File: config.mk
export PLATFORM = ihp-sg13g2
export DESIGN_NAME = plic
export DESIGN_NICKNAME = d
export VERILOG_FILES = /design/src/rtl/plic.sv
export SDC_FILE = /design/constraint.sdc
export NUM_CORES = 1
export LEC_CHECK = 0
export BUFFER_PORTS_ARGS = -buffer_cell sg13g2_buf_2
export CAP_MARGIN = 20
export CORE_MARGIN = 25
export CORE_UTILIZATION = 58
export DETAILED_ROUTE_END_ITERATION = 10
export PLACE_DENSITY = 0.9
export REMOVE_ABC_BUFFERS = 1
export SLEW_MARGIN = 40
export SYNTH_ARGS = -nofsm -noshare
export SYNTH_HDL_FRONTEND = slang
export SYNTH_SLANG_ARGS = --single-unit
File: constraint.sdc
create_clock -name clk -period 3.25 [get_ports clk]
set_input_delay 0.325 -clock clk [delete_from_list [all_inputs] [get_ports clk]]
set_output_delay 0.325 -clock clk [all_outputs]
set_load 0.01 [all_outputs]
File: src/rtl/plic.sv
// plic: platform-level interrupt controller with per-source gateways,
// priority/threshold arbitration, and claim/complete over a simple req/ack bus.
module plic #(
    parameter int NSRC   = 8,
    parameter int PRIO_W = 3
) (
    input  logic            clk,
    input  logic            rst,
    input  logic            bus_req,
    input  logic            bus_we,
    input  logic [11:0]     bus_addr,
    input  logic [31:0]     bus_wdata,
    output logic [31:0]     bus_rdata,
    output logic            bus_ack,
    input  logic [NSRC-1:0] src,
    output logic            irq_ext
);
    logic [NSRC:1]     s1, s2, s3, req, infl;
    logic [NSRC:0]     pend, trig, en;
    logic [PRIO_W-1:0] prio [1:NSRC];
    logic [PRIO_W-1:0] thr, best;
    logic [4:0]        win;
    logic [9:0]        word;
    logic [31:0]       rd;
    logic              wr, claim, complete, unused_bits;

    // The master holds address/data until ack, so the ack cycle acts on the live bus inputs.
    assign word        = bus_addr[11:2];
    assign wr          = bus_ack & bus_we;
    assign claim       = bus_ack & ~bus_we & (word == 10'h081);
    assign complete    = wr & (word == 10'h081);
    assign req         = (trig[NSRC:1] & s2 & ~s3) | (~trig[NSRC:1] & s2);
    assign bus_rdata   = bus_ack ? rd : '0;
    assign unused_bits = ^{bus_addr[1:0], bus_wdata};

    // Ascending scan with a strict compare keeps the lowest ID on priority ties.
    always_comb begin
        win  = '0;
        best = '0;
        for (int n = 1; n <= NSRC; n++)
            if (pend[n] && en[n] && prio[n] > thr && prio[n] > best) begin
                win  = 5'(n);
                best = prio[n];
            end
    end

    always_comb begin
        rd = word == 10'h020 ? 32'(pend) :
             word == 10'h030 ? 32'(trig) :
             word == 10'h040 ? 32'(en)   :
             word == 10'h080 ? 32'(thr)  :
             word == 10'h081 ? 32'(win)  : 32'd0;
        for (int n = 1; n <= NSRC; n++)
            if (word == 10'(n)) rd = 32'(prio[n]);
    end

    always_ff @(posedge clk or posedge rst) begin
        if (rst) begin
            bus_ack <= 1'b0;
            irq_ext <= 1'b0;
            s1      <= '0;
            s2      <= '0;
            s3      <= '0;
            pend    <= '0;
            infl    <= '0;
            trig    <= '0;
            en      <= '0;
            thr     <= '0;
            for (int n = 1; n <= NSRC; n++) prio[n] <= '0;
        end else begin
            bus_ack <= bus_req & ~bus_ack;
            irq_ext <= win != 5'd0;
            s1      <= src;
            s2      <= s1;
            s3      <= s2;
            if (wr && word == 10'h030) trig <= {bus_wdata[NSRC:1], 1'b0};
            if (wr && word == 10'h040) en <= {bus_wdata[NSRC:1], 1'b0};
            if (wr && word == 10'h080) thr <= bus_wdata[PRIO_W-1:0];
            for (int n = 1; n <= NSRC; n++) begin
                if (wr && word == 10'(n)) prio[n] <= bus_wdata[PRIO_W-1:0];
                if (claim && win == 5'(n)) begin
                    pend[n] <= 1'b0;
                    infl[n] <= 1'b1;
                end else if (req[n] && !pend[n] && !infl[n]) begin
                    pend[n] <= 1'b1;
                end
                if (complete && bus_wdata[4:0] == 5'(n)) infl[n] <= 1'b0;
            end
        end
    end
endmodule

Word-level counts from Yosys, hierarchy flattened
Cells that the tools add are included.
{"block": "word_totals", "ff_bits": 85}
{"block": "classes", "order_cmp": 16, "n_eq_ne": 29, "mux": 61, "n_bitwise": 13, "reduce_logical": 100}
{"operator": "32-bit 2-to-1 mux", "n": 8}
{"operator": "1-bit logical AND", "n": 67}
{"operator": "3-bit greater-than comparator", "n": 15}
{"operator": "5-bit 2-to-1 mux", "n": 9}
{"operator": "10-bit by 3-bit equality test with 1-bit output (second input constant)", "n": 4}
{"operator": "5-bit by 3-bit equality test with 1-bit output (second input constant)", "n": 8}
{"operator": "9-bit 2-to-1 mux", "n": 4}
{"operator": "1-bit 2-to-1 mux", "n": 33}
{"operator": "2-bit nonzero test", "n": 16}
{"operator": "8-bit AND", "n": 3}
{"operator": "3-bit 2-to-1 mux", "n": 7}
{"operator": "10-bit by 2-bit equality test with 1-bit output (second input constant)", "n": 2}
{"operator": "10-bit by 6-bit equality test with 1-bit output (second input constant)", "n": 2}
{"operator": "10-bit by 8-bit equality test with 1-bit output (second input constant)", "n": 2}
{"operator": "5-bit by 2-bit equality test with 1-bit output (second input constant)", "n": 4}
{"operator": "1-bit zero test", "n": 16}
{"operator": "8-bit inverter", "n": 2}
{"operator": "10-bit by 1-bit equality test with 1-bit output (second input constant)", "n": 1}
{"operator": "10-bit by 4-bit equality test with 1-bit output (second input constant)", "n": 1}
{"operator": "10-bit by 7-bit equality test with 1-bit output (second input constant)", "n": 1}
{"operator": "5-bit by 1-bit equality test with 1-bit output (second input constant)", "n": 2}
{"operator": "5-bit by 4-bit equality test with 1-bit output (second input constant)", "n": 2}
{"operator": "8-bit OR", "n": 1}
{"operator": "1-bit AND", "n": 5}
{"operator": "other kinds (3)", "n": 4}

Longest topological paths before layout
Gate-level depths: netlist of the first run.
{"block": "depth", "ltp_word": 39, "depth_mapped": 19, "depth_no_buf": 14}

Worst setup path before layout of the first run
OpenSTA, ideal clock, no wires.
{"block": "synth_timing", "path_type": "register to output", "start": "register prio[21] (netlist name)", "end": "output bus_rdata[1]", "arrival_time_ns": 2.458, "path_slack_ns": 0.467, "stages_incl_launch_ff": 19, "path_buffers": 4, "cell_sequence": "dfrbpq_1 buf_4 nor2b_2 or3_1 buf_2 a21o_1 a221oi_1 or2_1 buf_4 and4_1 or4_1 a221oi_1 a221oi_1 and4_1 a21o_1 buf_4 mux2_2 or2_2 o21ai_1"}
{"block": "synth_via", "elab_chain_cells": 39, "word_cells_on_any_way": 46, "classes_between": "order compare: 9; mux: 28; reduce/logical: 9"}
{"item": "start, declared", "line": "20", "source": "logic [PRIO_W-1:0] prio [1:NSRC];"}
{"item": "start signal, assigned by index", "line": "80", "source": "if (wr && word == 10'(n)) prio[n] <= bus_wdata[PRIO_W-1:0];"}
{"item": "3-bit greater-than comparator", "line": "41", "source": "if (pend[n] && en[n] && prio[n] > thr && prio[n] > best) begin"}
{"item": "1-bit logical AND (2 in a row)", "line": "41"}
{"item": "3-bit 2-to-1 mux (*)", "line": "41"}
{"item": "3-bit greater-than comparator", "line": "41"}
{"item": "1-bit logical AND", "line": "41"}
{"item": "3-bit 2-to-1 mux", "line": "41"}
{"item": "3-bit greater-than comparator", "line": "41"}
{"item": "1-bit logical AND", "line": "41"}
{"item": "[... 16 more ...]"}
{"item": "5-bit 2-to-1 mux (*)", "line": "52", "source": "word == 10'h081 ? 32'(win) : 32'd0;"}
{"item": "5-bit 2-to-1 mux (*)", "line": "51", "source": "word == 10'h080 ? 32'(thr) :"}
{"item": "9-bit 2-to-1 mux (*)", "line": "50", "source": "word == 10'h040 ? 32'(en) :"}
{"item": "9-bit 2-to-1 mux (*)", "line": "49", "source": "word == 10'h030 ? 32'(trig) :"}
{"item": "9-bit 2-to-1 mux (*)", "line": "48", "source": "rd = word == 10'h020 ? 32'(pend) :"}
{"item": "9-bit 2-to-1 mux (*)", "line": "54", "source": "if (word == 10'(n)) rd = 32'(prio[n]);"}
{"item": "32-bit 2-to-1 mux (*) (7 in a row)", "line": "54"}
{"item": "32-bit 2-to-1 mux (*)", "line": "33", "source": "assign bus_rdata = bus_ack ? rd : '0;"}
{"item": "end, declared", "line": "13", "source": "output logic [31:0] bus_rdata,"}
Every way passes the cells marked *; elsewhere a longest branch is shown, timed or not.

Final worst setup path of the first run
{"block": "layout_timing", "start": "register prio[19] (netlist name)", "end": "output bus_rdata[2]"}
{"block": "layout_via", "elab_chain_cells": 36, "word_cells_on_any_way": 42, "classes_between": "order compare: 8; mux: 26; reduce/logical: 8"}
{"item": "3-bit greater-than comparator", "line": "41"}
{"item": "1-bit logical AND (2 in a row)", "line": "41"}
{"item": "3-bit 2-to-1 mux (*)", "line": "41"}
{"item": "3-bit greater-than comparator", "line": "41"}
{"item": "1-bit logical AND", "line": "41"}
{"item": "3-bit 2-to-1 mux", "line": "41"}
{"item": "3-bit greater-than comparator", "line": "41"}
{"item": "1-bit logical AND", "line": "41"}
{"item": "[... 13 more ...]"}
{"item": "5-bit 2-to-1 mux (*)", "line": "52"}
{"item": "5-bit 2-to-1 mux (*)", "line": "51"}
{"item": "9-bit 2-to-1 mux (*)", "line": "50"}
{"item": "9-bit 2-to-1 mux (*)", "line": "49"}
{"item": "9-bit 2-to-1 mux (*)", "line": "48"}
{"item": "9-bit 2-to-1 mux (*)", "line": "54"}
{"item": "32-bit 2-to-1 mux (*) (7 in a row)", "line": "54"}
{"item": "32-bit 2-to-1 mux (*)", "line": "33"}
Marked as above.

==> flow_summary.yaml, run 1 <==
floorplan:
  fp.dieW_um: 180.0
  start_util_pct: 59.10
  io_pins: 90
  core_mm2: 0.01659
  dieHeight_um: 180.0
  num_rows: 34
  die_area_mm2: 0.03241
  tap_cells: 0
power:
  ir_worst_vdd_mv: 4.057
  cellLeakagePower_nw: 408.2
  power.density_mw_per_mm2: 192.0
sta:
  fanout_violations: 1
  timing.fmax_mhz: 301.5
  clock_skew_ns: 0.004268
  slew_viol_final: 0
  post-route-period-util_pct: 102.1
  whs_ns: 0.07272
  finalSetupTns_ns: -0.1284
  finalSetupViolCount: 4
  slew_headroom_pct: 79.58
  min_period_ns: 3.317
  final_hold_viol_count: 0
  tightest_slew_ns: 0.5121
  rsz0062_at_grt: "true"
  final.setup.worst_slack_ns: -0.06666
placement:
  hpwlAfterDp_um: 17790
  io_buffer_count: 41
  dp.cells: 695
  place_congestion: 0.5333
  post-place-ws_ns: -0.007727
worst_setup_path:
  cp-end-kind: "primary output"
  required_ns: 2.92
  path_max_fanout: 8
  crit_type: "reg -> out"
  critical_path.startpoint_type: "flip-flop"
  crit_arrival_ns: 2.99
  worstPathCellList: "buf_4 > a22oi_1 > a221oi_1 > and2_2 > nand3_1 > buf_1 > and4_1 > or4_1 > a21o_1 > o21ai_1 > buf_1 > a22oi_1 > a21o_1 > and2_2 > and3_1 > o21ai_1 > buf_2"
  max_stage_delay_ns: 0.25
  slowest_stage: "or4_1"
routing:
  vias: 5546
  drc_errors: 0
  wire_per_inst_um: 29.67
  drtIter0Drc: 568
  vias_per_cell: 7.129
  dr.pass1.iters: 5
  drt-total-wl_um: 23080
  ant_nets: 0
synth:
  synth.largest_area_cell: "dfrbpq_1"
  synth_cell_types: 36
  synth_seq_cells: 85
  synth_area_mm2: 0.009807
  synth_top_area_share_pct: 42.47
  avgSynthCellArea_um2: 14.88
  seq_area_frac_synth_pct: 42.47
  synthesis.instances: 659
  synth.area.top_cells: "dfrbpq_1 (42%), mux2_1 (7.4%), a21oi_1 (5.0%)"
  yosysWarnings: 1
min_path:
  worstHoldPathType: "in -> reg"
global_routing:
  grt_pass1_wl_um: 35390
  grt_max_degree: 17
  grtUsageTotal_pct: 9.352
  antenna_found_initial: 0
  grt_overflow_total: 0
  grt_pass1_vias: 5148
flow_run:
  maxCapViolCount: 0
clocking:
  clk_pin_slew_ns: 0.04
  cts_tree: "done"
  cts_buffer_depth: 2
  cts_buffers: 17
  clock_latency_ns: 0.34
  cts.sinks: 85
  cts_root_buf: "buf_4"
  htreeDepth: 4
layout:
  final_util_pct: 67.21
  multiInputGateArea_mm2: 0.005037
  nets: 825
  area_growth_pct: 13.73
  antenna_cells: 0
  seq_area_mm2: 0.004179
  drive_above_1_share_pct: 15.17
  finalNonFillerCells: 778
  fillerInstances: 789
outcome:
  violations: "fanout limit, setup timing"
  status: "finished with violations"
[report_power, final]
part	switching (mW)	internal (mW)
clock	0.271	0.381
sequential	0.00708	1.38
combinational	0.0628	0.0351
total	0.341	1.80
[state kept, by name, summed over array words and instances, names as in the netlist, 3 cells and up]
| register | cells |
|---|---|
| s1 | 8 |
| s2 | 8 |
| trig | 8 |
| prio | 24 |
| s3 | 8 |
| infl | 8 |
| en | 8 |
| pend | 8 |
| thr | 3 |
[per-stage QoR]
step	instance area (um2)	total power, mW
floorplan	9409	1.451
global placement	10070	1.488
detailed placement	10070	1.493
CTS	10850	2.142
global route	11150	2.202
finish	11150	2.141
[timing repair]
item                       4_1_cts  5_1_grt
hold buffers                     0        0
setup endpoints to repair        4        4
setup buffers                   31       24
pin swaps                       22       29
gates resized for setup         22       28
[cell type report]
class | count | area share [%]
clock inverters | 11 | 0.5368
multi-input cells | 476 | 45.16
repair buffers | 136 | 10.22
flip-flops and latches | 85 | 37.47
inverters | 30 | 1.611
clock buffers | 17 | 3.514
tie cells | 23 | 1.497
[Yosys cell counts]
cell	number
a22oi_1	29
a221oi_1	14
and3_1	14
nor2b_2	1
nor2b_1	26
mux2_2	1
nor2_2	1
and2_1	19
mux2_1	40
inv_1	29
nand3b_1	7
nor3_1	13
a21o_1	20
nor4_1	16
nand4_1	16
tielo	1
nor2_1	46
buf_1	54
nand2b_1	13
and4_1	3
a21oi_1	54
o21ai_1	36
buf_2	6
or4_1	3
a21oi_2	1
nand2_1	57
or2_1	13
or2_2	1
dfrbpq_1	85
nor3_2	1
buf_8	1
nor4_2	1
buf_4	6
or3_1	2
nand3_1	28
inv_2	1
[per-layer routing]
layer / GRT usage (%) / wire length, um
Metal5: 0 / 52
Metal4: 0.2304 / 2087
Metal3: 13.44 / 9405
Metal2: 25.09 / 11540
[final timing paths]
check                                     start              endpoint  slack [ns]  cells after the start
min in group asynchronous                   rst   infl[8]$_DFFE_PP0P_        0.31                      2
max in group asynchronous                   rst  prio[12]$_DFFE_PP0P_        2.01                      6
hold reg to reg                 s1[6]$_DFF_PP0_       s2[6]$_DFF_PP0_        0.19                      0
setup / recovery           prio[19]$_DFFE_PP0P_          bus_rdata[2]       -0.07                     17
hold / removal                           src[6]       s1[7]$_DFF_PP0_        0.07                      1
setup reg to reg           prio[19]$_DFFE_PP0P_   infl[2]$_DFFE_PP0P_        0.41                     19
[cells by family (layout without fill, tap and decap cells)]
kind of cell	count (synthesis)	count (layout)	synth area share [%]
buffers and inverters	97	194	7.364
other	1	23	0.07401
muxes	41	41	7.605
DFF	85	85	42.47
AOI/OAI and AO/OA	154	154	16.35
and+or+nand+nor	281	281	26.15
[critical path, delay by kind of cell, from the launching register on]
family	cells	cell delay, ns
AO/OA/AOI/OAI	7	1.04
AND/OR/NAND/NOR	6	0.91
buffers and inverters	4	0.48
flip-flops	1	0.22
[cell usage in the layout (no fill, tap or decap), types with 28 or more instances in the layout]
cell / count
a21oi_1: 49
a22oi_1: 29
buf_1: 77
buf_2: 54
dfrbpq_1: 77
inv_1: 38
mux2_1: 40
nand2_1: 56
nand3_1: 28
nor2_1: 42
o21ai_1: 36
Power figures use the tool's default switching activity.
==> inputs of run 2 (changes only) <==
==> config.mk (replaced) <==
export PLATFORM = ihp-sg13g2
export DESIGN_NAME = plic
export DESIGN_NICKNAME = d
export VERILOG_FILES = /design/src/rtl/plic.sv
export SDC_FILE = /design/constraint.sdc
export NUM_CORES = 1
export LEC_CHECK = 0
export BUFFER_PORTS_ARGS = -buffer_cell sg13g2_buf_4
export CAP_MARGIN = 20
export CORE_MARGIN = 25
export CORE_UTILIZATION = 60
export DETAILED_ROUTE_END_ITERATION = 10
export PLACE_DENSITY = 0.93
export REMOVE_ABC_BUFFERS = 1
export SKIP_CTS_REPAIR_TIMING = 1
export SLEW_MARGIN = 40
export SYNTH_ARGS = -nofsm -noshare
export SYNTH_HDL_FRONTEND = slang
export SYNTH_SLANG_ARGS = --single-unit
==> constraint.sdc (replaced) <==
create_clock -name clk -period 4.1 [get_ports clk]
set_input_delay 0.41 -clock clk [delete_from_list [all_inputs] [get_ports clk]]
set_output_delay 0.41 -clock clk [all_outputs]
set_load 0.01 [all_outputs]
==> run 2 against run 1 <==
Compared with the run above: the flow finishes with violations (fanout limit); power down 20%; first-iteration DRC count increased by 5.6%; routed wire length grew 1.6%; count of clock-buffer cells in the layout unchanged; worst setup slack gained 0.29 ns; final cell count decreased by 6.2%; combinational power shrank 16%; utilization rose by 0.97 points; sequential share of layout area rose by 1.0 points; design area decreased by 3.0%; clock skew rose by 0.0045 ns; critical endpoint is now bus_rdata[1].
==> flow_summary.yaml, run 2 (same netlist as run 1, synthesis figures left out) <==
floorplan:
  fp.dieW_um: 177.8
  dieHeight_um: 177.8
  die_area_mm2: 0.03163
  core_mm2: 0.01587
  num_rows: 33
  tap_cells: 0
  start_util_pct: 61.81
  io_pins: 90
placement:
  hpwlAfterDp_um: 18110
  placed_cell_area_mm2: 0.01024
  io_buffer_count: 41
  place_congestion: 0.5364
sta:
  whs_ns: 0.1521
  min_period_ns: 3.879
  finalSetupViolCount: 0
  slew_viol_final: 0
  fanout_violations: 1
  clock_skew_ns: 0.008782
  slew_headroom_pct: 79.67
  tightest_slew_ns: 0.5098
  timing.fmax_mhz: 257.8
  finalSetupTns_ns: 0
  post-route-period-util_pct: 94.60
  final_hold_viol_count: 0
worst_setup_path:
  max_stage_delay_ns: 0.28
  startpoint: "thr[1]$_DFFE_PP0P_"
  path_max_fanout: 8
  required_ns: 3.69
  regToRegStartpoint: "thr[1]$_DFFE_PP0P_"
  worstPathCellList: "buf_2 > nor2b_1 > or3_1 > a21o_1 > a221oi_1 > buf_2 > or2_2 > and4_1 > or4_1 > a221oi_1 > a221oi_1 > buf_2 > and4_1 > a21o_1 > mux2_2 > or2_2 > o21ai_1 > buf_4"
  r2r_slack_ns: 0.97
  crit_type: "reg -> out"
  cp-end-kind: "primary output"
  critical_path.startpoint_type: "flip-flop"
  crit_arrival_ns: 3.47
  slowest_stage: "dfrbpq_1"
power:
  ir_worst_vdd_mv: 1.910
  power.density_mw_per_mm2: 158.0
  cellLeakagePower_nw: 379.7
layout:
  antenna_cells: 0
  fillerInstances: 766
  area_growth_pct: 10.31
  largest-register: "prio"
  mostFrequentLayoutCells: "dfrbpq_1 (85), nand2_1 (57), a21oi_1 (54)"
  final_common_cell: "dfrbpq_1"
  final_area_mm2: 0.01082
  nets: 777
  largest_reg_flops: 24
  drive_above_1_share_pct: 10.14
  multiInputGateArea_mm2: 0.004915
  seq_area_mm2: 0.004164
routing:
  vias_per_cell: 7.511
  dr.pass1.iters: 7
  ant_nets: 0
  drtIter0Drc: 600
  wire_per_inst_um: 32.11
  drt-total-wl_um: 23440
  vias: 5483
  drc_errors: 0
clocking:
  cts.sinks: 85
  clk_pin_slew_ns: 0.04
  htreeDepth: 4
  cts_buffer_depth: 2
  clock_latency_ns: 0.34
  cts_root_buf: "buf_4"
  cts_tree: "done"
  cts_buffers: 17
global_routing:
  grt_pass1_wl_um: 35360
  grt_pass1_vias: 5028
  grtUsageTotal_pct: 9.915
  antenna_found_initial: 0
  grt_max_degree: 17
  grt_overflow_total: 0
min_path:
  worstHoldPathType: "in -> reg"
  min_from: "src[6]"
outcome:
  status: "finished with violations"
  violations: "fanout limit"
flow_run:
  maxCapViolCount: 0
## run 2: per-layer routing
metal	up-vias	track usage [%]	share of wire, %	wire length, um
Metal5	-	0	0.65	153
Metal4	24	1.381	12	2851
Metal3	471	13.79	39	9192
Metal2	2493	26.10	48	11250
Metal1	2495	-	-	-
## run 2: metrics by stage
step | utilization, % | worst slack [ns] | power, mW | instances
5_1_grt | 68.18 | -0.03659 | 1.745 | 730
6_report | 68.18 | 0.2214 | 1.709 | 730
3_5_place_dp | 64.52 | 0.4042 | 1.190 | 687
4_1_cts | 67.36 | 0.01279 | 1.706 | 715
3_3_place_gp | 64.52 | 0.5571 | 1.187 | 687
2_1_floorplan | - | 1.154 | 1.150 | 614
## run 2: worst max-delay path: cells and delay by family (launching register included)
kind,cells,cell delay (ns)
AND/OR/NAND/NOR,7,1.08
AO/OA/AOI/OAI,6,0.90
buffers and inverters,4,0.58
flip-flops,1,0.28
multiplexers,1,0.26
## run 2: power breakdown
part,switching (mW),internal (mW)
Sequential,0.00630,1.10
Combinational,0.0492,0.0329
Clock,0.222,0.303
Total,0.278,1.43
## run 2: layout make-up
class	instances	area share [%]
clock buffer	17	3.623
timing repair buffer	88	8.823
clock inverter	11	0.5535
tie	23	1.543
sequential	85	38.49
inverter	30	1.526
multi-input combinational	476	45.44
## run 2: path summary, 6_finish.rpt
check,endpoint,depth (start not counted)
max in group asynchronous,trig[8]$_DFFE_PP0P_,6
min in group asynchronous,s1[1]$_DFF_PP0_,2
min,s1[7]$_DFF_PP0_,1
max,bus_rdata[1],18
min reg2reg,s2[7]$_DFF_PP0_,0
max reg2reg,infl[1]$_DFFE_PP0P_,17
